`src/rtl/fifo_32to16_out_if.sv`:
```
// Bus bundle between the FWFT FIFO, the 32->16 splitter and the EZ-USB slave-FIFO write side.
interface fifo_32to16_out_if;
  logic [31:0] DI;
  logic        EMPTY_IN;
  logic        RDEN;
  logic [15:0] DO;
  logic        VALID;
  logic        READY;
  logic        PKTEND;

  modport master (
    input  DI, EMPTY_IN, READY,
    output RDEN, DO, VALID, PKTEND
  );

  modport slave (
    output DI, EMPTY_IN, READY,
    input  RDEN, DO, VALID, PKTEND
  );
endinterface

```
`src/rtl/fifo_32to16_out.sv`:
```
// Pops 32-bit FWFT words and emits them as two 16-bit valid/ready transfers,
// committing short USB packets with a one-cycle PKTEND after an idle timeout.
module fifo_32to16_out #(
  parameter int unsigned LSB_FIRST = 1,
  parameter int unsigned PKT_WORDS = 256,
  parameter int unsigned TIMEOUT   = 1000
) (
  input logic              CLK,
  input logic              reset,
  fifo_32to16_out_if.master bus
);

  localparam int unsigned PKT_W  = $clog2(PKT_WORDS + 1);
  localparam int unsigned IDLE_W = $clog2(TIMEOUT + 1);
  localparam logic [PKT_W-1:0]  PKT_LAST  = PKT_W'(PKT_WORDS - 1);
  localparam logic [IDLE_W-1:0] IDLE_FIRE = IDLE_W'(TIMEOUT - 1);
  localparam logic [IDLE_W-1:0] IDLE_MAX  = IDLE_W'(TIMEOUT);

  typedef enum logic [1:0] {S_EMPTY, S_FIRST, S_SECOND} state_t;

  state_t            state;
  logic [15:0]       hold_r;
  logic [15:0]       do_r;
  logic              valid_r;
  logic              pktend_r;
  logic [PKT_W-1:0]  pkt_cnt;
  logic [IDLE_W-1:0] idle_cnt;

  logic        rden;
  logic        xfer;
  logic        fire;
  logic [15:0] first_half;
  logic [15:0] second_half;

  always_comb begin
    rden = !bus.EMPTY_IN && !reset &&
           ((state == S_EMPTY) || ((state == S_SECOND) && bus.READY));
    xfer = valid_r && bus.READY;
    fire = !valid_r && (pkt_cnt != '0) && (idle_cnt == IDLE_FIRE) && !rden;
    first_half  = (LSB_FIRST != 0) ? bus.DI[15:0]  : bus.DI[31:16];
    second_half = (LSB_FIRST != 0) ? bus.DI[31:16] : bus.DI[15:0];
  end

  // Only the half still to be sent is kept; the first half goes straight to DO.
  always_ff @(posedge CLK) begin
    if (reset) begin
      state    <= S_EMPTY;
      hold_r   <= '0;
      do_r     <= '0;
      valid_r  <= 1'b0;
      pktend_r <= 1'b0;
      pkt_cnt  <= '0;
      idle_cnt <= '0;
    end else begin
      pktend_r <= fire;

      if (rden) begin
        hold_r  <= second_half;
        do_r    <= first_half;
        valid_r <= 1'b1;
        state   <= S_FIRST;
      end else begin
        case (state)
          S_FIRST: if (xfer) begin
            do_r  <= hold_r;
            state <= S_SECOND;
          end
          S_SECOND: if (xfer) begin
            valid_r <= 1'b0;
            state   <= S_EMPTY;
          end
          default: ;
        endcase
      end

      if (xfer)
        pkt_cnt <= (pkt_cnt == PKT_LAST) ? '0 : pkt_cnt + 1'b1;
      else if (fire)
        pkt_cnt <= '0;

      // A stalled transfer (VALID high, READY low) is not idle time.
      if (xfer || rden || fire || pktend_r || (pkt_cnt == '0))
        idle_cnt <= '0;
      else if (!valid_r && (idle_cnt != IDLE_MAX))
        idle_cnt <= idle_cnt + 1'b1;
    end
  end

  assign bus.RDEN   = rden;
  assign bus.DO     = do_r;
  assign bus.VALID  = valid_r;
  assign bus.PKTEND = pktend_r;

endmodule

```
`src/flat_wrapper.sv`:
```
// flat-port wrapper written by rule: the top's interface ports become plain ports
module fifo_32to16_out_flat 
#(
  parameter int unsigned LSB_FIRST = 1,
  parameter int unsigned PKT_WORDS = 256,
  parameter int unsigned TIMEOUT   = 1000
)
  (CLK, reset, bus_DI, bus_EMPTY_IN, bus_READY, bus_RDEN, bus_DO, bus_VALID, bus_PKTEND);
  fifo_32to16_out_if bus_i ();
  input logic CLK;
  input logic reset;
  input wire logic [$bits(bus_i.DI)-1:0] bus_DI;
  input wire logic [$bits(bus_i.EMPTY_IN)-1:0] bus_EMPTY_IN;
  input wire logic [$bits(bus_i.READY)-1:0] bus_READY;
  output wire logic [$bits(bus_i.RDEN)-1:0] bus_RDEN;
  output wire logic [$bits(bus_i.DO)-1:0] bus_DO;
  output wire logic [$bits(bus_i.VALID)-1:0] bus_VALID;
  output wire logic [$bits(bus_i.PKTEND)-1:0] bus_PKTEND;
  assign bus_i.DI = bus_DI;
  assign bus_i.EMPTY_IN = bus_EMPTY_IN;
  assign bus_i.READY = bus_READY;
  assign bus_RDEN = bus_i.RDEN;
  assign bus_DO = bus_i.DO;
  assign bus_VALID = bus_i.VALID;
  assign bus_PKTEND = bus_i.PKTEND;
  fifo_32to16_out #(.LSB_FIRST(LSB_FIRST), .PKT_WORDS(PKT_WORDS), .TIMEOUT(TIMEOUT)) u_core (.CLK(CLK), .reset(reset), .bus(bus_i));
endmodule
```
`config.mk`:
```
export PLATFORM = asap7
export DESIGN_NAME = fifo_32to16_out_flat
export DESIGN_NICKNAME = d
export VERILOG_FILES = /design/src/rtl/fifo_32to16_out_if.sv /design/src/rtl/fifo_32to16_out.sv /design/src/flat_wrapper.sv
export SDC_FILE = /design/constraint.sdc
export NUM_CORES = 1
export LEC_CHECK = 0
export ABC_CLOCK_PERIOD_IN_PS = 210
export BUFFER_PORTS_ARGS = -buffer_cell BUFx4_ASAP7_75t_R
export CORE_ASPECT_RATIO = 2
export CORE_MARGIN = 2
export CORE_UTILIZATION = 50
export CORNER = BC
export CTS_BUF_LIST = BUFx16f_ASAP7_75t_R
export CTS_CLUSTER_SIZE = 25
export DETAILED_ROUTE_END_ITERATION = 10
export MAX_ROUTING_LAYER = M5
export PLACE_DENSITY_LB_ADDON = 0.3
export RECOVER_POWER = 50
export SYNTH_ARGS = -nofsm -noshare
export SYNTH_HDL_FRONTEND = slang
export SYNTH_SLANG_ARGS = --single-unit
```
`constraint.sdc`:
```
# times in ps, capacitances in fF
create_clock -name CLK -period 210 [get_ports CLK]
set_clock_uncertainty 20 [all_clocks]
set_input_delay 52.5 -clock CLK [delete_from_list [all_inputs] [get_ports CLK]]
set_output_delay 52.5 -clock CLK [all_outputs]
set_load 3 [all_outputs]
```
`asap7_excerpts/config.mk`:
```
# Excerpt of asap7/config.mk
# The design's config.mk overrides what is set with ?=.
export DONT_USE_CELLS          = *x1p*_ASAP7* *xp*_ASAP7*
export DONT_USE_CELLS          += SDF* ICG*
export IO_PLACER_H             ?= M4
export IO_PLACER_V             ?= M5
export MIN_ROUTING_LAYER       ?= M2
export MIN_CLK_ROUTING_LAYER   ?= M4
export MAX_ROUTING_LAYER       ?= M7
```
`asap7_excerpts/tech.lef`:
```
# Excerpt of asap7/lef/asap7_tech_1x_201209.lef
LAYER M2
  TYPE ROUTING ;
  DIRECTION HORIZONTAL ;
  WIDTH 0.018 ;
  PITCH 0.045 0.036 ;
END M2
LAYER M3
  TYPE ROUTING ;
  DIRECTION VERTICAL ;
  PITCH 0.036 ;
  WIDTH 0.018 ;
END M3
LAYER M4
  TYPE ROUTING ;
  DIRECTION HORIZONTAL ;
  PITCH 0.048 ;
  WIDTH 0.024 ;
END M4
LAYER M5
  TYPE ROUTING ;
  DIRECTION VERTICAL ;
  PITCH 0.048 ;
  WIDTH 0.024 ;
END M5
LAYER M6
  TYPE ROUTING ;
  DIRECTION HORIZONTAL ;
  PITCH 0.064 ;
  WIDTH 0.032 ;
END M6
LAYER M7
  TYPE ROUTING ;
  DIRECTION VERTICAL ;
  PITCH 0.064 ;
  WIDTH 0.032 ;
  TYPE ROUTING ;
  DIRECTION VERTICAL ;
END M7
# Excerpt of asap7/lef/asap7sc7p5t_28_R_1x_220121a.lef
SITE asap7sc7p5t
  CLASS CORE ;
  SIZE 0.054 BY 0.270 ;
END asap7sc7p5t
```
`asap7_excerpts/setRC.tcl`:
```
# Excerpt of asap7/setRC.tcl
# kohm/um and fF/um, for estimates until the routed wires are extracted.
set_layer_rc -layer M2 -resistance 4.62311E-02 -capacitance 1.84542E-01
set_layer_rc -layer M3 -resistance 3.63251E-02 -capacitance 1.53955E-01
set_layer_rc -layer M4 -resistance 2.03083E-02 -capacitance 1.89434E-01
set_layer_rc -layer M5 -resistance 1.93005E-02 -capacitance 1.71593E-01
set_layer_rc -layer M6 -resistance 1.18619E-02 -capacitance 1.76146E-01
set_layer_rc -layer M7 -resistance 1.25311E-02 -capacitance 1.47030E-01
set_wire_rc -signal -resistance 3.23151E-02 -capacitance 1.73323E-01
set_wire_rc -clock -resistance 5.13971E-02 -capacitance 1.44549E-01
```
`asap7_excerpts/cells.lib`:
```
/* An excerpt, not the whole library; the values are those that the flow read. Cells: for some kinds
   of gate, the type with the most total area after synthesis of run 1. It also covers part of the
   worst setup path after synthesis of run 1. Some of that path's arcs have their delay table, with
   only the index points near the path's slews and loads. Units and nominal conditions, the same in
   each file, are given once. Other cells, attributes and tables are omitted. */
/* asap7/lib/NLDM/asap7sc7p5t_INVBUF_RVT_FF_nldm_220122.lib.gz */
library (asap7sc7p5t_INVBUF_RVT_FF_nldm_211120) {
  delay_model : table_lookup;
  capacitive_load_unit (1,ff);
  leakage_power_unit : "1pW";
  time_unit : "1ps";
  voltage_unit : "1V";
  input_threshold_pct_fall : 50;
  input_threshold_pct_rise : 50;
  nom_temperature : 0;
  nom_voltage : 0.77;
  output_threshold_pct_fall : 50;
  output_threshold_pct_rise : 50;
  slew_lower_threshold_pct_fall : 10;
  slew_lower_threshold_pct_rise : 10;
  slew_upper_threshold_pct_fall : 90;
  slew_upper_threshold_pct_rise : 90;
  operating_conditions (PVT_0P77V_0C) {
    process : 1;
    temperature : 0;
    voltage : 0.77;
  }
  lu_table_template (delay_template_7x7_x1) {
    variable_1 : input_net_transition;
    variable_2 : total_output_net_capacitance;
  }
  cell (BUFx2_ASAP7_75t_R) {
    area : 0.0729;
    pin (Y) {
      direction : output;
      function : "A";
      timing () {
        related_pin : "A";
        timing_sense : positive_unate;
        timing_type : combinational;
        cell_rise (delay_template_7x7_x1) {
          index_1 ("5, 10");
          index_2 ("5.76, 11.52");
          values ( \
            "19.2469, 27.0069", \
            "20.7855, 28.5441" \
          );
        }
      }
    }
    pin (A) {
      direction : input;
      capacitance : 0.577042;
      rise_capacitance : 0.577042;
      fall_capacitance : 0.576706;
    }
  }
  cell (BUFx3_ASAP7_75t_R) {
    area : 0.08748;
    pin (Y) {
      direction : output;
      function : "A";
      timing () {
        related_pin : "A";
        timing_sense : positive_unate;
        timing_type : combinational;
        cell_fall (delay_template_7x7_x1) {
          index_1 ("10, 20, 40");
          index_2 ("1.44, 2.88, 5.76, 11.52");
          values ( \
            "13.7892, 15.4008, 18.1104, 22.91", \
            "16.8735, 18.4813, 21.196, 26.0084", \
            "21.4569, 23.1935, 26.0286, 30.9357" \
          );
        }
      }
    }
    pin (A) {
      direction : input;
      capacitance : 0.693513;
      rise_capacitance : 0.693366;
      fall_capacitance : 0.693513;
    }
  }
  cell (INVx1_ASAP7_75t_R) {
    area : 0.04374;
    pin (Y) {
      direction : output;
      function : "!A";
      timing () {
        related_pin : "A";
        timing_sense : negative_unate;
        timing_type : combinational;
        cell_fall (delay_template_7x7_x1) {
          index_1 ("20, 40");
          index_2 ("2.88, 5.76, 11.52");
          values ( \
            "14.3589, 21.2492, 34.4354", \
            "18.6943, 27.2499, 40.9069" \
          );
        }
      }
    }
    pin (A) {
      direction : input;
      capacitance : 0.683716;
      rise_capacitance : 0.683678;
      fall_capacitance : 0.683716;
    }
  }
  cell (INVx2_ASAP7_75t_R) {
    area : 0.05832;
    pin (Y) {
      direction : output;
      function : "!A";
      timing () {
        related_pin : "A";
        timing_sense : negative_unate;
        timing_type : combinational;
        cell_fall (delay_template_7x7_x1) {
          index_1 ("20, 40");
          index_2 ("1.44, 2.88");
          values ( \
            "7.02784, 9.84565", \
            "8.81972, 12.6278" \
          );
        }
      }
    }
    pin (A) {
      direction : input;
      capacitance : 1.32045;
      rise_capacitance : 1.31949;
      fall_capacitance : 1.32045;
    }
  }
}
/* asap7/lib/NLDM/asap7sc7p5t_OA_RVT_FF_nldm_211120.lib.gz */
library (asap7sc7p5t_OA_RVT_FF_nldm_211120) {
  cell (OA211x2_ASAP7_75t_R) {
    area : 0.11664;
    leakage_power () {
      value : 109.87;
    }
    pin (Y) {
      direction : output;
      function : "(A1 * B * C) + (A2 * B * C)";
    }
    pin (A1) {
      direction : input;
      capacitance : 0.541166;
      rise_capacitance : 0.536639;
      fall_capacitance : 0.541166;
    }
    pin (A2) {
      direction : input;
      capacitance : 0.570419;
      rise_capacitance : 0.570067;
      fall_capacitance : 0.570419;
    }
    pin (B) {
      direction : input;
      capacitance : 0.437017;
      rise_capacitance : 0.437017;
      fall_capacitance : 0.430291;
    }
    pin (C) {
      direction : input;
      capacitance : 0.447261;
      rise_capacitance : 0.447261;
      fall_capacitance : 0.439142;
    }
  }
}
/* asap7/lib/NLDM/asap7sc7p5t_SIMPLE_RVT_FF_nldm_211120.lib.gz */
library (asap7sc7p5t_SIMPLE_RVT_FF_nldm_250407) {
  lu_table_template (delay_template_7x7) {
    variable_1 : input_net_transition;
    variable_2 : total_output_net_capacitance;
  }
  cell (AND3x1_ASAP7_75t_R) {
    area : 0.08748;
    cell_leakage_power : 64.4823;
    leakage_power () {
      value : 64.4823;
    }
    pin (Y) {
      direction : output;
      function : "(A * B * C)";
    }
    pin (A) {
      direction : input;
      capacitance : 0.653322;
      rise_capacitance : 0.652422;
      fall_capacitance : 0.653322;
    }
    pin (B) {
      direction : input;
      capacitance : 0.612447;
      rise_capacitance : 0.612447;
      fall_capacitance : 0.601276;
    }
    pin (C) {
      direction : input;
      capacitance : 0.645417;
      rise_capacitance : 0.645417;
      fall_capacitance : 0.633478;
    }
  }
  cell (NAND2x2_ASAP7_75t_R) {
    area : 0.1458;
    pin (Y) {
      direction : output;
      function : "(!A) + (!B)";
      timing () {
        related_pin : "A";
        timing_sense : negative_unate;
        timing_type : combinational;
        cell_rise (delay_template_7x7) {
          index_1 ("20, 40");
          index_2 ("2.88, 5.76");
          values ( \
            "14.6549, 18.7669", \
            "19.5022, 24.8643" \
          );
        }
      }
    }
    pin (A) {
      direction : input;
      capacitance : 2.09909;
      rise_capacitance : 2.09909;
      fall_capacitance : 2.03619;
    }
    pin (B) {
      direction : input;
      capacitance : 2.22176;
      rise_capacitance : 2.21795;
      fall_capacitance : 2.22176;
    }
  }
}
/* asap7/lib/NLDM/asap7sc7p5t_SEQ_RVT_FF_nldm_220123.lib */
library (asap7sc7p5t_SEQ_RVT_FF_nldm_220123) {
  cell (DFFHQNx1_ASAP7_75t_R) {
    area : 0.2916;
    leakage_power () {
      value : 150.698;
    }
    pin (QN) {
      direction : output;
      function : "IQN";
    }
    pin (CLK) {
      direction : input;
      capacitance : 0.52201;
      rise_capacitance : 0.517449;
      fall_capacitance : 0.52201;
    }
    pin (D) {
      direction : input;
      capacitance : 0.62135;
      rise_capacitance : 0.62135;
      fall_capacitance : 0.619256;
    }
    ff (IQN,IQNN) {
      clocked_on : "CLK";
      next_state : "!D";
    }
  }
}
```
; The excerpt's cells in the synthesized netlist of run 1
[synth_cells_by_type]
columns = cell_type, count, total_area_um2
row1 = DFFHQNx1, 55, 16.038
row2 = AND3x1, 32, 2.799
row3 = OA211x2, 19, 2.216
row4 = INVx1, 50, 2.187
row5 = BUFx2, 13, 0.948
row6 = BUFx3, 3, 0.262
row7 = NAND2x2, 1, 0.146
row8 = INVx2, 1, 0.058
row9 = types not in the excerpt (25), 119, 12.728
row10 = total, 293, 37.383

; Worst setup path after synthesis of run 1, arc by arc
; OpenSTA, ideal clock, no wires.
[synth_launch]
kind = input -> output
port_arrival_ps = 52.5
[synth_arcs]
columns = cell_type, arc, edge_in_out, input_transition_ps, load_fF, arc_delay_ps
row1 = BUFx2, A to Y, rise to rise, 0.0, 6.65, 18.9
row2 = INVx1, A to Y, rise to fall, 22.6, 7.20, 25.3
row3 = NAND2x2, A to Y, fall to rise, 38.3, 4.58, 22.2
row4 = INVx2, A to Y, rise to fall, 25.5, 1.81, 8.3
row5 = BUFx3, A to Y, fall to fall, 10.0, 4.84, 17.3
row6 = BUFx3, A to Y, fall to fall, 11.3, 7.18, 19.7
[synth_path_end]
arrival_time_ps = 164.2
required_ps = 137.5
path_slack_ps = -26.7

==> flow_metrics.tcl, run 1 <==
set metrics [dict create \
    ir_drop_v 0.006004 \
    critPathCapture "bus_RDEN" \
    ys.warnings.count 1 \
    synth_area_leaders "DFFHQNx1, AND3x1, OA211x2" \
    synth_xor_area_share_pct 2.145 \
    place.gp.congestion 0.5981 \
    htreeDepth 2 \
    die_w_microns 10.11 \
    synth_flop_cell "DFFHQNx1" \
    clockBufferDepth 2 \
    final_nets 416 \
    tightest_slew_ps 58.59 \
    outcome "complete, but fails checks" \
    timing.rr.start "u_core.state[1]" \
    synth_area_sq_um 37.38 \
    vias 2877 \
    viasPerCell 6.134 \
    root_buffer "BUFx16f" \
    setup_viol 1 \
    r2r_slack_ps 0.6 \
    hold_path.class "input pin to flip-flop" \
    power_leakage_nw 34.75 \
    synth_compound_area_share_pct 20.63 \
    power_mw 1.019 \
    clk_pin_slew_ps 10 \
    dpl.hpwl_microns 625.6 \
    drc_errors 0 \
    maxSlewViolCount 0 \
    grt_pass1_wl_microns 1278 \
    rsz0062_at_grt "yes" \
    grt_use_total_pct 7.981 \
    holdWs_ps 18.71 \
    dr.pass1.iters 4 \
    overflow 0 \
    cp-start-kind "flip-flop" \
    violations "setup timing" \
    drive_above_1_share_pct 44.36 \
    cts_buffers 5 \
    reg2reg_depth 8 \
    synth_top_area_share_pct 42.90 \
    crit_arrival_ps 141 \
    synth-simple-area-share_pct 24.77 \
    relSlewSlack_pct 81.69 \
    die_area_sq_um 164.1 \
    port_buffers 54 \
    finalCritPeriodShare_pct 101.5 \
    path_max_fanout 2 \
    synth_area_per_cell_sq_um 0.1276 \
    die-height_microns 16.23 \
    synthAdderAreaFrac_pct 0 \
    yosysTopAreaCell "DFFHQNx1" \
    coreArea_sq_um 71.85 \
    clk_latency_ps 33 \
    finalSetupTns_ps -3.078 \
    clock.fmax_mhz 4693 \
    areaGrowthSynthToFinish_pct 34.52 \
    cts.sinks 55 \
    worstSetupPathType "flip-flop to output pin" \
    end_kind "output pin" \
    final_util_pct 69.99 \
    r2r-end "u_core.bus.DO[11]" \
    postLayoutSetupSlackWorst_ps -3.078 \
    required_ps 138 \
    drv_cap 0 \
    tritoncts "built" \
    drtIter0Drc 53 \
    rows 44 \
    synth-seq-cells 55 \
    p_per_area_nw_per_um2 20260 \
    fin_crit_ps 213.1 \
    synthCells 293 \
    antennaDiodeCount 0 \
    fillers 394 \
    async_reset_ff_share_pct 0 \
    start_util_pct 52.03 \
    drtAntennaViolNets 0 \
    wl_per_cell_microns 1.721 \
    routed_wirelength_microns 807 \
    synth_nets 329 \
    grt_pass1_vias 2869 \
    ios 55 \
    finalHoldViolCount 0 \
    grt_max_degree 46 \
    synth_seq_area_share_pct 42.90 \
    synth_comb_area_leader "simple AND/OR/NAND/NOR gates" \
    crit_start "u_core.state[1]" \
    yosysUniqueCellTypes 33 \
]
==> metrics by stage <==
step	instances	worst slack, ps	cell area (sq um)
floorplan	293	-12.38	37.60
global placement	457	-14.23	47.85
detailed placement	457	-17.58	47.85
CTS	468	-3.524	50.30
global route	469	-7.192	50.29
finish	469	-3.078	50.29
==> what timing repair did <==
| item | CTS | global route |
|---|---|---|
| hold buffers | 0 | 0 |
| setup endpoints to repair | 2 | 1 |
| setup buffers | 3 | 1 |
| pin swaps | 4 | 3 |
| resized for setup | 4 | 1 |
| endpoints found under the hold margin | 0 | 0 |
==> metal layers <==
layer	vias up	wire [microns]	GRT usage, %
M7	-	0	-
M4	35	74	3.241
M3	139	445	13.84
M5	0	41	2.769
M6	0	0	-
M2	1532	246	9.731
M1	1171	-	-
==> cells in the final DEF (no fill, tap or decap), types with 6 or more instances in the layout <==
cell       n
BUFx3     36
OR4x1      6
OA21x2    17
BUFx4     53
OA211x2   19
AND3x1    31
INVx1     49
DFFHQNx1  54
AO22x1    16
NAND2x1   20
AND4x1     8
NOR2x1     8
BUFx16f    6
AND2x2     6
==> Yosys cell counts (all sizes together), types with 5 or more instances <==
library cell,count
OA211,19
AND3,32
BUF,16
INV,52
OA21,17
NOR2,8
OR4,8
AO22,16
AND4,8
OR2,6
DFFHQN,55
AO21,5
NAND2,21
AND2,6
OR3,7
==> registers in the layout, indices dropped and copies added, names as in the netlist <==
signal	flops
u_core.bus.DO	16
u_core.bus.PKTEND	1
u_core.state	2
u_core.bus.VALID	1
u_core.pkt_cnt	9
u_core.idle_cnt	10
u_core.hold_r	16
==> power by group <==
group          internal [mW]  switching, mW  total (mW)
Clock                  0.262          0.151       0.413
Sequential             0.427         0.0122       0.439
Combinational         0.0936         0.0724       0.166
Total                  0.783          0.236        1.02
==> how the worst min path moves through the flow <==
| stage | end | startpoint | slack (ps) | cells after the start |
|---|---|---|---|---|
| 3_3_place_gp | u_core.pkt_cnt[8] | u_core.pkt_cnt[8] | 22 | 2 |
| 2_1_floorplan | u_core.pkt_cnt[8] | u_core.pkt_cnt[8] | 20 | 2 |
| 5_1_grt | u_core.hold_r[12] | bus_DI[28] | 17 | 2 |
| 3_5_place_dp | u_core.hold_r[3] | u_core.hold_r[3] | 23 | 2 |
| 6_report | u_core.hold_r[15] | bus_DI[31] | 19 | 2 |
| 4_1_cts | u_core.hold_r[10] | bus_DI[26] | 18 | 2 |
==> cell type report <==
type                            instances  area (sq um)  area share, %
Multi-Input combinational cell        170         17.89          35.58
Tap cell                               88         2.566          5.103
Sequential cell                        55         16.05          31.92
Inverter                               52         2.391          4.755
Clock buffer                            6         1.925          3.827
Clock inverter                          2        0.1021         0.2030
Timing Repair Buffer                   96         9.360          18.61
==> critical path, stage by stage, from the launching register on <==
cell and delay, ps:
DFFHQNx1 38, OR2x2 21, AND3x4 19, NAND2x2 9
INVx2 7, BUFx6f 13
==> cell families after synthesis <==
group | count (synthesis)
XOR/XNOR | 5
flip-flops | 55
AO/OA/AOI/OAI | 66
buffers and inverters | 68
AND/OR/NAND/NOR | 99
Note: power is estimated with default switching activity, not from simulation.
==> inputs of run 2 (changes only) <==
ABC_AREA = 1   (was not set)
CORE_UTILIZATION = 51   (was 50)
==> flow_metrics.tcl, run 2 <==
set metrics [dict create \
    synth_most_common_cell "DFFHQNx1" \
    p_per_area_nw_per_um2 18420 \
    power_leakage_nw 33.65 \
    fin_crit_ps 204.2 \
    fillers 407 \
    drc_errors 0 \
    end_kind "output pin" \
    synth_flop_cell "DFFHQNx1" \
    clock.fmax_mhz 4897 \
    port_buffers 54 \
    drv_cap 0 \
    root_buffer "BUFx16f" \
    fin_cells 495 \
    clockBufferDepth 2 \
    async_reset_ff_share_pct 0 \
    synth_nets 354 \
    vias 2759 \
    place.gp.congestion 0.5841 \
    drtIter0Drc 41 \
    ir_drop_v 0.007211 \
    synth_area_leaders "DFFHQNx1, AO22x1, AOI21x1" \
    dr.pass1.iters 3 \
    hold_path.class "input pin to flip-flop" \
    coreArea_sq_um 77.80 \
    final_cell_mix "BUFx4, DFFHQNx1, INVx1, NAND2x1, AO22x1" \
    die-height_microns 16.65 \
    areaGrowthSynthToFinish_pct 30.54 \
    yosysTopAreaCell "DFFHQNx1" \
    viasPerCell 5.574 \
    synth_area_sq_um 40.82 \
    cts_buffers 5 \
    htreeDepth 2 \
    rsz0062_at_grt "no" \
    grt_max_degree 24 \
    die_area_sq_um 171.9 \
    rows 46 \
    path_max_fanout 2 \
    finalCritPeriodShare_pct 97.24 \
    yosysUniqueCellTypes 32 \
    clk_latency_ps 34 \
    setup_viol 0 \
    cp-start-kind "flip-flop" \
    grt_pass1_vias 2840 \
    finalHoldViolCount 0 \
    antennaDiodeCount 0 \
    relSlewSlack_pct 81.48 \
    synth_top_area_share_pct 39.29 \
    overflow 0 \
    routed_wirelength_microns 765 \
    clk_pin_slew_ps 12 \
    synthCells 318 \
    yosys-top-cells-count "DFFHQNx1, INVx1, NAND2x1" \
    wl_per_cell_microns 1.545 \
    tightest_slew_ps 59.26 \
    power_uw 981.5 \
    worstSetupPathType "flip-flop to output pin" \
    dpl.hpwl_microns 641.1 \
    drive_above_1_share_pct 39.70 \
    die_w_microns 10.33 \
    ys.warnings.count 1 \
    start_util_pct 52.47 \
    outcome "complete, no violations" \
    maxSlewViolCount 0 \
    required_ps 138 \
    crit_arrival_ps 132 \
    ios 55 \
    dpl.cell_count 483 \
    synth_seq_area_share_pct 39.29 \
    tritoncts "built" \
    final_nets 438 \
    synth-seq-cells 55 \
    cts.sinks 55 \
    grt_pass1_wl_microns 1250 \
    drtAntennaViolNets 0 \
    synth_area_per_cell_sq_um 0.1284 \
    grt_use_total_pct 7.229 \
]
-- run 2: cell count changes in the layout (fill, tap and decap cells not counted), moves of 4 or more --
| cell | change |
|---|---|
| NOR2x1 | +12 |
| AO22x1 | +10 |
| OR3x1 | -5 |
| AND4x1 | -8 |
| AOI21x1 | +20 |
| AND2x2 | +10 |
| AND3x1 | -24 |
| OAI21x1 | +7 |
| OA211x2 | -19 |
| NAND2x1 | +8 |
| AO21x1 | +10 |
| INVx3 | +4 |
| BUFx3 | -13 |
-- run 2: cell type report --
cell class,count,area [sq um],share of cell area (%)
clock buffers,5,1.604,3.010
clock inverters,3,0.4957,0.9302
inverters,59,2.872,5.390
multi-input cells,194,21.04,39.48
flip-flops and latches,55,16.05,30.12
well taps,92,2.683,5.034
repair buffers,87,8.544,16.03
-- run 2: worst max-delay path: stages (launching register included) --
cell and delay, ps:
DFFHQNx1 40, NAND2x1 20, NOR3x2 15, BUFx4 23
-- run 2: what timing repair did --
action / in CTS / in global routing
setup buffers: 3 / 1
hold buffers: 0 / 0
endpoints found under the setup margin: 1 / 1
pin swaps: 2 / 1
gates resized for setup: 0 / 0
-- run 2: per-stage QoR --
step                      util (%)  worst slack [ps]  cell area [sq um]  hold WS (ps)  setup TNS [ps]
after floorplan                  -             1.070              40.84         21.46               0
final                        68.50             5.801              53.29         17.70               0
after CTS                    68.65             2.374              53.41         17.15               0
after global placement       65.61            -6.969              51.04         22.34          -98.66
after global routing         68.50             1.325              53.29         16.82               0
after detailed placement     65.61            -7.551              51.04         22.71          -115.1
-- run 2: logic make-up after synthesis --
kind of cell    count (synthesis)  share of synthesized area (%)
buf+inv                        69                          9.036
flops                          55                          39.29
simple gates                  100                          25.39
compound gates                 93                          25.89
xor+xnor                        1                         0.3929
-- run 2: routing by layer --
layer / routed length, microns / up-vias / global-route usage [%] / part of all wire, %
M5: 36 / 0 / 2.408 / 4.7
M4: 57 / 29 / 2.391 / 7.5
M2: 257 / 1424 / 9.493 / 34
M1: - / 1205 / - / -
M6: 0 / 0 / - / 0
M3: 415 / 101 / 12.51 / 54
M7: 0 / - / - / 0
-- run 2: report_power, final --
part / internal [mW] / total, mW / switching (mW)
logic: 0.0828 / 0.161 / 0.0783
registers: 0.421 / 0.431 / 0.00997
clock network: 0.228 / 0.389 / 0.161
-- run 2: final timing paths --
kind	to	cells after the start	start	slack, ps
worst max-delay path	bus_RDEN	3	u_core.state[0]	6
worst min-delay path	u_core.hold_r[15]	2	bus_DI[31]	18
worst max register to register	u_core.idle_cnt[9]	8	u_core.idle_cnt[5]	9
worst min register to register	u_core.hold_r[14]	2	u_core.hold_r[14]	23
==> inputs of run 3 (changes only) <==
RECOVER_POWER = not set   (was 50)
==> flow_metrics.tcl, run 3 (synthesis gave the netlist of run 2 again) <==
set metrics [dict create \
    worstSetupPathType "flip-flop to output pin" \
    tightest_slew_ps 59.26 \
    m4WireLength_microns 58 \
    route.layer.m2.wl_microns 257 \
    multi_input_area_sq_um 21.10 \
    areaGrowthSynthToFinish_pct 31.04 \
    wl_m3_microns 416 \
    grt_pass1_wl_microns 1250 \
    root_buffer "BUFx16f" \
    finalHoldViolCount 0 \
    finalCritPeriodShare_pct 97.76 \
    ctsResizeCount 0 \
    dpl.hpwl_microns 641.1 \
    overflow 0 \
    crit_arrival_ps 133 \
    combPwrFrac_pct 16.6 \
    wl_per_cell_microns 1.549 \
    tritoncts "built" \
    grt_pass1_vias 2840 \
    path_cells "NAND2x1 -> NOR3x2 -> BUFx4" \
    antennaDiodeCount 0 \
    clockBufferDepth 2 \
    clk_pin_slew_ps 12 \
    ios 55 \
    clk_latency_ps 34 \
    grt_max_degree 24 \
    cts_buffers 5 \
    end_kind "output pin" \
    rsz0062_at_grt "no" \
    layout.area.seq_sq_um 16.05 \
    die_w_microns 10.33 \
    switchingPower_uw 250.1 \
    relSlewSlack_pct 81.48 \
    power_leakage_nw 33.95 \
    critPathMaxStageDelay_ps 40 \
    cts.sinks 55 \
    drtAntennaViolNets 0 \
    grt_use_total_pct 7.229 \
    port_buffers 54 \
    finalSetupTns_ps 0 \
    maxSlewViolCount 0 \
    vias 2764 \
    hold_path.class "input pin to flip-flop" \
    seq_power_share_pct 43.8 \
    fin_cells 495 \
    fin_crit_ps 205.3 \
    crit_slowest_cell "DFFHQNx1" \
    coreArea_sq_um 77.80 \
    dpl.cell_count 483 \
    ir_drop_v 0.007211 \
    p_per_area_nw_per_um2 18400 \
    drive_above_1_share_pct 39.95 \
    holdWs_ps 17.70 \
    dr.pass1.iters 3 \
    drc_errors 0 \
    path_max_fanout 2 \
    place.gp.congestion 0.5841 \
    drv_cap 0 \
    p_clk_share_pct 39.5 \
    start_util_pct 52.47 \
    final_cell_area_sq_um 53.49 \
    routed_wirelength_microns 767 \
    die_area_sq_um 171.9 \
    setup_viol 0 \
    cp-start-kind "flip-flop" \
    drtIter0Drc 40 \
    p_sw_share_pct 25.41 \
    htreeDepth 2 \
    outcome "complete, no violations" \
    dpl_cell_area_sq_um 51.04 \
    die-height_microns 16.65 \
    required_ps 138 \
    rows 46 \
    viasPerCell 5.584 \
    final_nets 438 \
    p_int_uw 734.4 \
    clock.fmax_mhz 4871 \
    final_cell_mix "BUFx4, DFFHQNx1, INVx1, NAND2x1, BUFx3" \
    fillers 403 \
]
## run 3: cell types whose count changed in the layout (fill, tap and decap cells not counted)
cell,delta
BUFx6f,+1
BUFx3,+5
NOR2x2,+1
BUFx2,-6
NOR2x1,-1
## run 3: worst paths after layout
kind / from / end / slack [ps] / depth (start not counted)
worst max-delay path: u_core.state[0] / bus_RDEN / 5 / 3
worst min-delay path: bus_DI[31] / u_core.hold_r[15] / 18 / 2
worst max register to register: u_core.idle_cnt[5] / u_core.idle_cnt[9] / 9 / 8
worst min register to register: u_core.hold_r[13] / u_core.hold_r[13] / 23 / 2
## run 3: area by class of cell
type / instances / share of cell area, %
clock buffer: 5 / 2.998
clock inverter: 3 / 0.9267
inverter: 59 / 5.369
multi-input combinational: 194 / 39.44
sequential: 55 / 30.01
tap: 92 / 5.015
timing repair buffer: 87 / 16.24
## run 3: worst max-delay path: cells and delay by family, from the launching register on
family                 cells  cell delay [ps]
buffers and inverters      1               23
flip-flops                 1               40
AND/OR/NAND/NOR            2               35
## run 3: per-layer routing
metal	global-route usage [%]	vias to the layer above	share of wire [%]
M4	2.391	29	7.6
M6	-	0	0
M7	-	-	0
M5	2.408	0	4.7
M1	-	1205	-
M3	12.51	107	54
M2	9.493	1423	34
## run 3: per-stage QoR
step                      power [mW]  utilization [%]  worst slack, ps
after global routing           1.004            68.76           0.5796
after global placement        0.6039            65.61           -6.969
after CTS                     0.9897            68.65            2.374
after detailed placement      0.6049            65.61           -7.551
final                         0.9845            68.76            4.714
after floorplan               0.5437                -            1.070
## run 3: timing repair
| item | in CTS | in global routing |
|---|---|---|
| pin swaps | 2 | 1 |
| endpoints found under the setup margin | 1 | 1 |
| hold buffers | 0 | 0 |
| setup buffers | 3 | 1 |
## run 3: power by group through the flow
stage          combinational (mW)  sequential (mW)  clock, mW
6_report                    0.164            0.432      0.389
3_5_place_dp                0.162            0.443          0
4_1_cts                     0.165            0.432      0.393
3_3_place_gp                0.161            0.443          0
2_1_floorplan               0.103            0.441          0
5_1_grt                     0.171            0.432      0.400
